[config.mk]
export PLATFORM = ihp-sg13g2
export DESIGN_NAME = uart_rx_8n1
export DESIGN_NICKNAME = d
export VERILOG_FILES = /design/src/rtl/uart_rx_8n1.sv
export SDC_FILE = /design/constraint.sdc
export NUM_CORES = 1
export LEC_CHECK = 0
export ABC_AREA = 1
export BUFFER_PORTS_ARGS = -buffer_cell sg13g2_buf_2
export CAP_MARGIN = 20
export CORE_MARGIN = 20
export CORE_UTILIZATION = 45
export CTS_CLUSTER_DIAMETER = 100
export CTS_CLUSTER_SIZE = 5
export DETAILED_ROUTE_END_ITERATION = 10
export PLACE_DENSITY_LB_ADDON = 0.1
export SYNTH_ARGS = -nofsm -noshare
export SYNTH_HDL_FRONTEND = slang
export SYNTH_SLANG_ARGS = --single-unit
[constraint.sdc]
create_clock -name clk -period 1.4 [get_ports clk]
set_input_delay 0.28 -clock clk [delete_from_list [all_inputs] [get_ports clk]]
set_output_delay 0.28 -clock clk [all_outputs]
set_load 0.02 [all_outputs]
[src/rtl/uart_rx_8n1.sv]
// uart_rx_8n1: oversampling UART receiver, 8 data bits LSB first, 1 start, 1 stop.
// Optional even-parity bit between data and stop when UART_RX_PARITY_EN is defined.
module uart_rx_8n1 #(
    parameter int CLK_FREQ   = 100_000_000,
    parameter int BAUD_RATE  = 115200,
    parameter int OVERSAMPLE = 16
) (
    input  logic       clk,
    input  logic       reset,
    input  logic       rx,
    output logic [7:0] rx_data,
    output logic       rx_ready,
    output logic       rx_error
);

    localparam int DIV = CLK_FREQ / (BAUD_RATE * OVERSAMPLE);
    localparam int DW  = (DIV > 1) ? $clog2(DIV) : 1;
    localparam int TW  = $clog2(OVERSAMPLE);

    localparam logic [DW-1:0] DIV_M1  = DW'(DIV - 1);
    localparam logic [TW-1:0] HALF_M1 = TW'(OVERSAMPLE / 2 - 1);
    localparam logic [TW-1:0] FULL_M1 = TW'(OVERSAMPLE - 1);

    typedef enum logic [2:0] {
        S_IDLE   = 3'd0,
        S_START  = 3'd1,
        S_DATA   = 3'd2,
        S_PARITY = 3'd3,
        S_STOP   = 3'd4,
        S_BREAK  = 3'd5
    } state_t;

    logic          rx_s1, rx_s;
    logic [DW-1:0] div_cnt;
    logic          tick;

    state_t        state, state_n;
    logic [TW-1:0] tick_cnt, tick_n;
    logic [2:0]    bit_cnt, bit_n;
    logic [7:0]    shreg, sh_n;
    logic [7:0]    data_n;
    logic          ready_n, error_n;
`ifdef UART_RX_PARITY_EN
    logic          par_bad, par_n;
`endif

    // two-flop synchronizer, idles high so reset does not look like a start bit
    always_ff @(posedge clk or negedge reset) begin
        if (!reset) begin
            rx_s1 <= 1'b1;
            rx_s  <= 1'b1;
        end else begin
            rx_s1 <= rx;
            rx_s  <= rx_s1;
        end
    end

    // free-running oversample tick divider, never realigned to start edges
    always_ff @(posedge clk or negedge reset) begin
        if (!reset) div_cnt <= '0;
        else if (div_cnt == DIV_M1) div_cnt <= '0;
        else div_cnt <= div_cnt + DW'(1);
    end

    assign tick = (div_cnt == DIV_M1);

    // frame state, position counters, shift register and registered strobes
    always_ff @(posedge clk or negedge reset) begin
        if (!reset) begin
            state    <= S_IDLE;
            tick_cnt <= '0;
            bit_cnt  <= '0;
            shreg    <= '0;
            rx_data  <= '0;
            rx_ready <= 1'b0;
            rx_error <= 1'b0;
`ifdef UART_RX_PARITY_EN
            par_bad  <= 1'b0;
`endif
        end else begin
            state    <= state_n;
            tick_cnt <= tick_n;
            bit_cnt  <= bit_n;
            shreg    <= sh_n;
            rx_data  <= data_n;
            rx_ready <= ready_n;
            rx_error <= error_n;
`ifdef UART_RX_PARITY_EN
            par_bad  <= par_n;
`endif
        end
    end

    // next-state and datapath decode; strobes default low every cycle
    always_comb begin
        state_n = state;
        tick_n  = tick_cnt;
        bit_n   = bit_cnt;
        sh_n    = shreg;
        data_n  = rx_data;
        ready_n = 1'b0;
        error_n = 1'b0;
`ifdef UART_RX_PARITY_EN
        par_n   = par_bad;
`endif
        case (state)
            S_IDLE: begin
                tick_n = '0;
                bit_n  = '0;
`ifdef UART_RX_PARITY_EN
                par_n  = 1'b0;
`endif
                if (!rx_s) state_n = S_START;
            end
            S_START: begin
                if (tick) begin
                    if (tick_cnt == HALF_M1) begin
                        tick_n  = '0;
                        // still high at mid start bit: a glitch, drop it silently
                        state_n = rx_s ? S_IDLE : S_DATA;
                    end else begin
                        tick_n = tick_cnt + TW'(1);
                    end
                end
            end
            S_DATA: begin
                if (tick) begin
                    if (tick_cnt == FULL_M1) begin
                        tick_n = '0;
                        sh_n   = {rx_s, shreg[7:1]};
                        bit_n  = bit_cnt + 3'd1;
                        if (bit_cnt == 3'd7) begin
`ifdef UART_RX_PARITY_EN
                            state_n = S_PARITY;
`else
                            state_n = S_STOP;
`endif
                        end
                    end else begin
                        tick_n = tick_cnt + TW'(1);
                    end
                end
            end
`ifdef UART_RX_PARITY_EN
            S_PARITY: begin
                if (tick) begin
                    if (tick_cnt == FULL_M1) begin
                        tick_n  = '0;
                        // even parity: data bits plus parity bit must XOR to 0
                        par_n   = ^{shreg, rx_s};
                        state_n = S_STOP;
                    end else begin
                        tick_n = tick_cnt + TW'(1);
                    end
                end
            end
`endif
            S_STOP: begin
                if (tick) begin
                    if (tick_cnt == FULL_M1) begin
                        tick_n = '0;
                        if (rx_s) begin
                            // leave at mid stop bit so a back-to-back start is caught
                            state_n = S_IDLE;
`ifdef UART_RX_PARITY_EN
                            if (par_bad) begin
                                error_n = 1'b1;
                            end else begin
                                data_n  = shreg;
                                ready_n = 1'b1;
                            end
`else
                            data_n  = shreg;
                            ready_n = 1'b1;
`endif
                        end else begin
                            error_n = 1'b1;
                            state_n = S_BREAK;
                        end
                    end else begin
                        tick_n = tick_cnt + TW'(1);
                    end
                end
            end
            S_BREAK: begin
                // held-low line: one error only, wait for the line to recover
                tick_n = '0;
                bit_n  = '0;
                if (rx_s) state_n = S_IDLE;
            end
            default: state_n = S_IDLE;
        endcase
    end

endmodule

==> impl_metrics.tcl, run 1 <==
set metrics [dict create \
    antennaDiodeCount 0 \
    num-fill-cells 382 \
    synth_top_area_frac 0.579 \
    drtIter0Drc 102 \
    syn-num-nets 198 \
    path_max_fanout 7 \
    drcViolationCount 0 \
    synth_common_cells "nand2_1, dfrbpq_1, inv_1, o21ai_1, nor2_1" \
    ios 13 \
    yosysTopAreaCell "dfrbpq_1" \
    dp_slack_ps 192 \
    final_layout_size_suffix_gt1_frac 0.122 \
    post_cts_resized 0 \
    syn_area_um2 3050 \
    syn2layout_area_growth_pct 11.0 \
    p_per_area_nw_per_um2 673 \
    root_buffer "buf_4" \
    postCtsHoldBufs 0 \
    clkTransAtPathRegs_ps 40 \
    worstPathArrival_ps 1300 \
    tightest_slew_ps 295 \
    clock-sinks 36 \
    die_area_um2 15000 \
    rsz0062_at_grt "no" \
    slew_headroom 0.882 \
    cp-start-kind "flip-flop" \
    design.core.area_um2 6520 \
    postCtsSetupBuffers 0 \
    status "finished, final reports clean" \
    fp-row-count 21 \
    wirelength_mm 4.53 \
    critical_path_class "reg2reg" \
    critPathCaptureType "flip-flop" \
    synth_flop_cell "dfrbpq_1" \
    start_util 0.468 \
    ir_drop_mv 7.23 \
    synth_mux_area_frac 0 \
    period_needed_ps 1210 \
    vias 1347 \
    drv_slew 0 \
    hpwl_mm 3.28 \
    final_util 0.519 \
    synth_comb_area_leader "simple AND/OR/NAND/NOR gates" \
    synth_compound_area_frac 0.0905 \
    grt_pass1_vias 1335 \
    cp.required_ps 1490 \
    drv_fanout 0 \
    ys_ff_latch 36 \
    die_w_um 122 \
    yosysWarnings 1 \
    track_usage 0.0486 \
    fin_crit_sh 0.866 \
    max_freq_mhz 825 \
    gp_congestion 0.470 \
    synth-xor-area-share 0.0190 \
    finalHoldViolations 0 \
    cap_violations 0 \
    reg2reg_depth 6 \
    yosysMostFrequentCell "nand2_1" \
    vias_per_cell 5.86 \
    synth_area_leaders "dfrbpq_1, nand2_1, o21ai_1" \
    synth.distinct_cells 20 \
    fin_nets 231 \
    timing.critical_path.from "state[1]" \
    drtPass1Iterations 4 \
    crit_path_end "shreg[4]" \
    skew_ps 4.93 \
    tns_ps 0 \
    worstHoldPathType "in2reg" \
    power_w 0.00228 \
    r2r_end "shreg[4]" \
    htreeDepth 3 \
    cts_tree "built" \
    grt_start_max_net_pins 9 \
    power.leakage_nw 208 \
    grt_first_pass_wirelength_mm 7.64 \
    synth_seq_area_share 0.579 \
    die_y_um 122 \
    wl_per_cell_um 19.7 \
    synthSimpleGateAreaFrac 0.250 \
    antenna_left 0 \
    setup_slack_ps 188 \
    syn_avg_cell_area_um2 15.6 \
    r2r-start "state[1]" \
    rrSetupSlack_ps 190 \
    clk_latency_ps 230 \
    synth_cells 195 \
    io_buffers 12 \
    tap_cells 0 \
    cts_made_buffers 9 \
    overflow 0 \
    setup_viol 0 \
    clk_path_buf_depth 2 \
    antenna_found_initial 0 \
]
how the worst min path moves through the flow:
stage | start | to | slack [ps] | cells past startpoint
2_1_floorplan | rx_s1 | rx_s | 180 | 0
3_3_place_gp | rx_s1 | rx_s | 190 | 0
3_5_place_dp | rx_s1 | rx_s | 190 | 0
4_1_cts | rx | rx_s1 | 140 | 2
5_1_grt | rx | rx_s1 | 130 | 2
6_report | rx | rx_s1 | 150 | 2
cell type report:
cell class / instances / area [µm²] / share of cell area
multi-input combinational: 128 / 1100 / 0.324
clock inverter: 4 / 21.8 / 0.00643
clock buffer: 9 / 131 / 0.0386
inverter: 29 / 160 / 0.0472
timing repair buffer: 24 / 212 / 0.0627
sequential: 36 / 1760 / 0.521
layout by cell type, fill, tap and decap left out, drive strengths merged:
master and count:
nand2 50, dfrbpq 36, inv 33, buf 33, o21ai 21, nor2 16, nand3 12, nor3 8
a21oi 7, nand4 4, xnor2 3, a22oi 2, nand3b 1, nor2b 1, and2 1, xor2 1
nand2b 1
stage by stage:
stage | hold WS [ps] | instances | cell area (µm²)
floorplan | 184 | 195 | 3050
global placement | 190 | 217 | 3230
detailed placement | 186 | 217 | 3230
CTS | 143 | 230 | 3380
global route | 126 | 230 | 3380
finish | 155 | 230 | 3380
metal layers:
layer / vias up / track usage / routed length [µm]
Metal5: - / 0 / 0
Metal1: 726 / - / -
Metal3: 27 / 0.0733 / 1940
Metal2: 594 / 0.128 / 2430
Metal4: 0 / 0 / 156
state kept, by name, indices dropped and copies added (netlist names):
signal    cells
state         3
rx_s          1
rx_error      1
rx_ready      1
shreg         8
bit_cnt       3
rx_s1         1
tick_cnt      4
div_cnt       6
rx_data       8
worst max-delay path, cell delays in order, from the launching register on:
cell,delay [ps]
dfrbpq_1,240
inv_1,60
buf_1,130
nor3_1,230
nand2_2,150
buf_1,160
o21ai_1,120
where the power goes:
part,internal (W),switching [W]
Combinational,0.000102,0.000237
Clock,0.000244,0.000241
Sequential,0.00142,0.0000330
Total,0.00177,0.000511
kinds of logic (layout without fill, tap and decap cells):
group	count (synthesis)	count (layout)
AOI/OAI and AO/OA	30	30
xor gates and xnor gates	4	4
DFF	36	36
and+or+nand+nor	94	94
buffers and inverters	31	66
Note: power is estimated with default switching activity, not from simulation.
==> inputs of run 2 (changes only) <==
PLACE_DENSITY_LB_ADDON = unset   (was 0.1)
==> run 2 against run 1 <==
Against the previous run:
- sequential share of layout area up 0.37 points
- utilization down 0.36 points
- combinational power down 2%
- fmax down 0.19%
- cell count down 0.43%
- hold slack better by 15 ps
- design area down 0.70%
- sequential power about the same
- clock power down 2%
- via count down 2.0%
- critical path depth up 3
- die area unchanged
- critical endpoint is now state[2]
- largest power group unchanged
==> impl_metrics.tcl, run 2 (synthesis results as in run 1) <==
set metrics [dict create \
    status "finished, final reports clean" \
    cts_tree "built" \
    final_util 0.516 \
    wl_metal4_um 105 \
    grt_first_pass_wirelength_mm 7.61 \
    hpwl_mm 3.43 \
    postCtsSetupBuffers 0 \
    critPathCaptureType "flip-flop" \
    fp-row-count 21 \
    critical_path_class "reg2reg" \
    cap_violations 0 \
    drcViolationCount 0 \
    fin_crit_sh 0.867 \
    skew_ps 8.09 \
    clkTransAtPathRegs_ps 50 \
    die_y_um 122 \
    die_w_um 122 \
    final_cell_mix "nand2_1, dfrbpq_1, inv_1" \
    clk_path_buf_depth 2 \
    period_needed_ps 1210 \
    clock-sinks 36 \
    postCtsHoldBufs 0 \
    metal2Wirelength_mm 2.48 \
    largestRegisters "rx_data (8), shreg (8), div_cnt (6)" \
    ir_drop_mv 7.30 \
    drtIter0Drc 60 \
    vias 1320 \
    worstPathArrival_ps 1310 \
    fin_nets 230 \
    r2r-start "state[1]" \
    setup_viol 0 \
    route.metal3.wl_mm 1.93 \
    vias_per_cell 5.76 \
    ios 13 \
    worstHoldPathType "in2reg" \
    die_area_um2 15000 \
    antenna_left 0 \
    power.leakage_nw 211 \
    highest_layer "Metal4" \
    holdPathStages 2 \
    wirelength_mm 4.52 \
    htreeDepth 3 \
    design.core.area_um2 6520 \
    cp-start-kind "flip-flop" \
    dp_slack_ps 182 \
    r2r_end "state[2]" \
    tns_ps 0 \
    max_freq_mhz 823 \
    slew_headroom 0.883 \
    final_common_cell "nand2_1" \
    setup_slack_ps 186 \
    drv_slew 0 \
    reg2reg_depth 9 \
    num-fill-cells 374 \
    drv_fanout 0 \
    rrSetupSlack_ps 190 \
    wl_per_cell_um 19.7 \
    post_cts_resized 0 \
    antennaDiodeCount 0 \
    hold_end "rx_s1" \
    antenna_found_initial 0 \
    grt_pass1_vias 1356 \
    cp.required_ps 1500 \
    syn2layout_area_growth_pct 10.2 \
    final_layout_size_suffix_gt1_frac 0.118 \
    tap_cells 0 \
    io_buffers 12 \
    hold_start "rx" \
    cts_made_buffers 9 \
    path_max_fanout 6 \
    grt_start_max_net_pins 9 \
    start_util 0.468 \
    track_usage 0.0459 \
    rsz0062_at_grt "no" \
    gp_congestion 0.463 \
    overflow 0 \
    drtPass1Iterations 4 \
    tightest_slew_ps 294 \
    p_per_area_nw_per_um2 673 \
    finalHoldViolations 0 \
    clk_latency_ps 220 \
    root_buffer "buf_4" \
]
## run 2: through the flow
stage / total power (W) / hold WS (ps) / instance area (µm²) / std cells
2_1_floorplan: 0.00170 / 184 / 3050 / 195
3_3_place_gp: 0.00179 / 188 / 3210 / 216
4_1_cts: 0.00227 / 163 / 3360 / 229
5_1_grt: 0.00237 / 153 / 3360 / 229
3_5_place_dp: 0.00180 / 189 / 3210 / 216
6_report: 0.00226 / 170 / 3360 / 229
## run 2: worst max path at each step
stage / from / endpoint / cells past startpoint
5_1_grt: div_cnt[0] / rx_data[2] / 8
2_1_floorplan: state[0] / state[0] / 7
3_5_place_dp: div_cnt[0] / rx_data[2] / 8
3_3_place_gp: state[1] / state[0] / 9
6_report: state[1] / state[2] / 9
4_1_cts: div_cnt[0] / rx_data[2] / 8
## run 2: power breakdown
group | internal, W | total [W] | switching (W)
sequential | 0.00142 | 0.00145 | 0.0000326
combinational | 0.0000993 | 0.000333 | 0.000234
clock | 0.000244 | 0.000475 | 0.000231
total | 0.00176 | 0.00226 | 0.000497
## run 2: final cells by class
class                   instances  area, µm²  area share
clock buffers                   9        131      0.0389
clock inverters                 4       21.8     0.00648
inverters                      29        160      0.0475
multi-input cells             128       1100       0.326
flip-flops and latches         36       1760       0.525
repair buffers                 23        189      0.0562
## run 2: critical path: stages, from the launching register on
cell and delay (ps):
dfrbpq_1 240, inv_1 60, buf_1 120, nor3_1 230, nand2_1 160, inv_1 60, a21oi_1 40, nand3_1 80
nand2_1 60, nand2_1 40
## run 2: layer usage
layer | up-vias | GRT usage
Metal2 | 582 | 0.116
Metal3 | 20 | 0.0728
Metal1 | 718 | -
Metal4 | 0 | 0
Metal5 | - | 0
==> inputs of run 3 (changes only) <==
BUFFER_PORTS_ARGS = unset   (was -buffer_cell sg13g2_buf_2)
DONT_BUFFER_PORTS = 1   (was unset)
==> run 3 against run 2 <==
Against the previous run:
- wire length down 4.2%
- die area did not move
- critical path type unchanged
- setup slack lost 5.5 ps
- register-to-register slack barely moved
- cell count decreased by 7.9%
- largest cell class unchanged
- global-route usage decreased by 0.17 points
- fmax is 0.45% lower
- highest routed layer unchanged
==> impl_metrics.tcl, run 3 (synthesis results as in run 1) <==
set metrics [dict create \
    status "finished, final reports clean" \
    cap_violations 0 \
    design.core.area_um2 6520 \
    skew_ps 7.02 \
    grt_first_pass_wirelength_mm 7.20 \
    cp_cell_sequence "inv_2, nand2_1, nand3b_1, nor2_2, nand2_2, buf_1, o21ai_1" \
    die_area_um2 15000 \
    stdcell_count 211 \
    tightest_slew_ps 296 \
    p_sw_w 0.000502 \
    grt_pass1_vias 1266 \
    drtIter0Drc 105 \
    start_util 0.468 \
    drv_fanout 0 \
    drv_slew 0 \
    fin_crit_sh 0.871 \
    largestRegisters "rx_data (8), shreg (8), div_cnt (6)" \
    wl_per_cell_um 20.5 \
    max_freq_mhz 820 \
    die_w_um 122 \
    critical_path_class "reg2reg" \
    hpwl_mm 3.07 \
    post_cts_resized 0 \
    critPathBufInv 2 \
    tap_cells 0 \
    syn2layout_area_growth_pct 5.24 \
    antenna_found_initial 0 \
    power.share.sequential 0.642 \
    clkTransAtPathRegs_ps 40 \
    p_sw_frac 0.222 \
    final_common_cell "nand2_1" \
    die_y_um 122 \
    num-fill-cells 383 \
    fp-row-count 21 \
    rsz0062_at_grt "no" \
    grt_start_max_net_pins 37 \
    worstHoldPathType "in2reg" \
    final_util 0.492 \
    gp_congestion 0.457 \
    ios 13 \
    slowest_stage "nand3b_1" \
    finalHoldViolations 0 \
    vias_per_cell 6.16 \
    vias 1299 \
    critPathTopFamily "simple AND/OR/NAND/NOR gates" \
    antenna_left 0 \
    setup_viol 0 \
    io_buffers 0 \
    clk_path_buf_depth 2 \
    critPathMaxStageDelay_ps 240 \
    period_needed_ps 1220 \
    worstPathArrival_ps 1310 \
    cp.required_ps 1490 \
    antennaDiodeCount 0 \
    wirelength_mm 4.33 \
    track_usage 0.0442 \
    drtPass1Iterations 4 \
    clock-sinks 36 \
    drcViolationCount 0 \
    clkPwrFrac 0.213 \
    cts_tree "built" \
    cp-start-kind "flip-flop" \
    path_max_fanout 8 \
    slew_headroom 0.882 \
    place_inst 197 \
    root_buffer "buf_4" \
    power.leakage_nw 218 \
    p_per_area_nw_per_um2 706 \
    clk_latency_ps 220 \
    p_int_w 0.00176 \
    p_comb_frac 0.145 \
    overflow 0 \
    final_cell_mix "nand2_1, dfrbpq_1, inv_1" \
    ir_drop_mv 5.42 \
    cts_made_buffers 9 \
    tns_ps 0 \
    postCtsHoldBufs 0 \
    critPathCaptureType "flip-flop" \
    fin_nets 212 \
    final_layout_size_suffix_gt1_frac 0.0711 \
    htreeDepth 3 \
]
run 3: cell types whose count changed in the layout (fill, tap and decap cells not counted):
cell   before  now
buf_2      12    0
buf_1      11    5
run 3: path summary, 6_finish.rpt:
path                                 start       end  slack (ps)  depth (start not counted)
worst min register to register       rx_s1      rx_s         200                          0
max in group asynchronous            reset  rx_ready        1210                          0
min in group asynchronous            reset  state[0]         150                          0
worst max-delay path            div_cnt[3]  shreg[0]         180                          7
worst max register to register  div_cnt[3]  shreg[0]         180                          7
worst min-delay path                    rx     rx_s1         100                          1
run 3: final cells by class:
type | count | area (µm²) | area share
clock inverter | 4 | 21.8 | 0.00679
clock buffer | 9 | 131 | 0.0407
inverter | 29 | 160 | 0.0498
multi-input combinational | 128 | 1100 | 0.342
timing repair buffer | 5 | 36.3 | 0.0113
sequential | 36 | 1760 | 0.550
run 3: metal layers:
metal	wire length (µm)	vias to the layer above	global-route usage
Metal1	-	691	-
Metal2	2230	581	0.107
Metal3	2000	27	0.0735
Metal4	101	0	0
Metal5	0	-	0
run 3: what timing repair did:
action	4_1_cts	5_1_grt
hold endpoints to repair	0	0
setup endpoints to repair	0	2
setup buffers	0	1
run 3: power groups by stage:
stage          Sequential, W  Clock [W]  Combinational (W)
2_1_floorplan        0.00146          0           0.000239
3_3_place_gp         0.00147          0           0.000288
3_5_place_dp         0.00147          0           0.000314
4_1_cts              0.00145   0.000497           0.000315
5_1_grt              0.00146   0.000537           0.000362
6_report             0.00145   0.000481           0.000329
run 3: per-stage QoR:
step | setup WS, ps | instance area, µm² | hold slack, ps | power (W)
3_3_place_gp | 197 | 3050 | 186 | 0.00175
3_5_place_dp | 132 | 3050 | 184 | 0.00178
2_1_floorplan | 396 | 3050 | 184 | 0.00170
5_1_grt | 38.4 | 3210 | 81.3 | 0.00236
6_report | 180 | 3210 | 101 | 0.00226
4_1_cts | 130 | 3200 | 93.2 | 0.00226
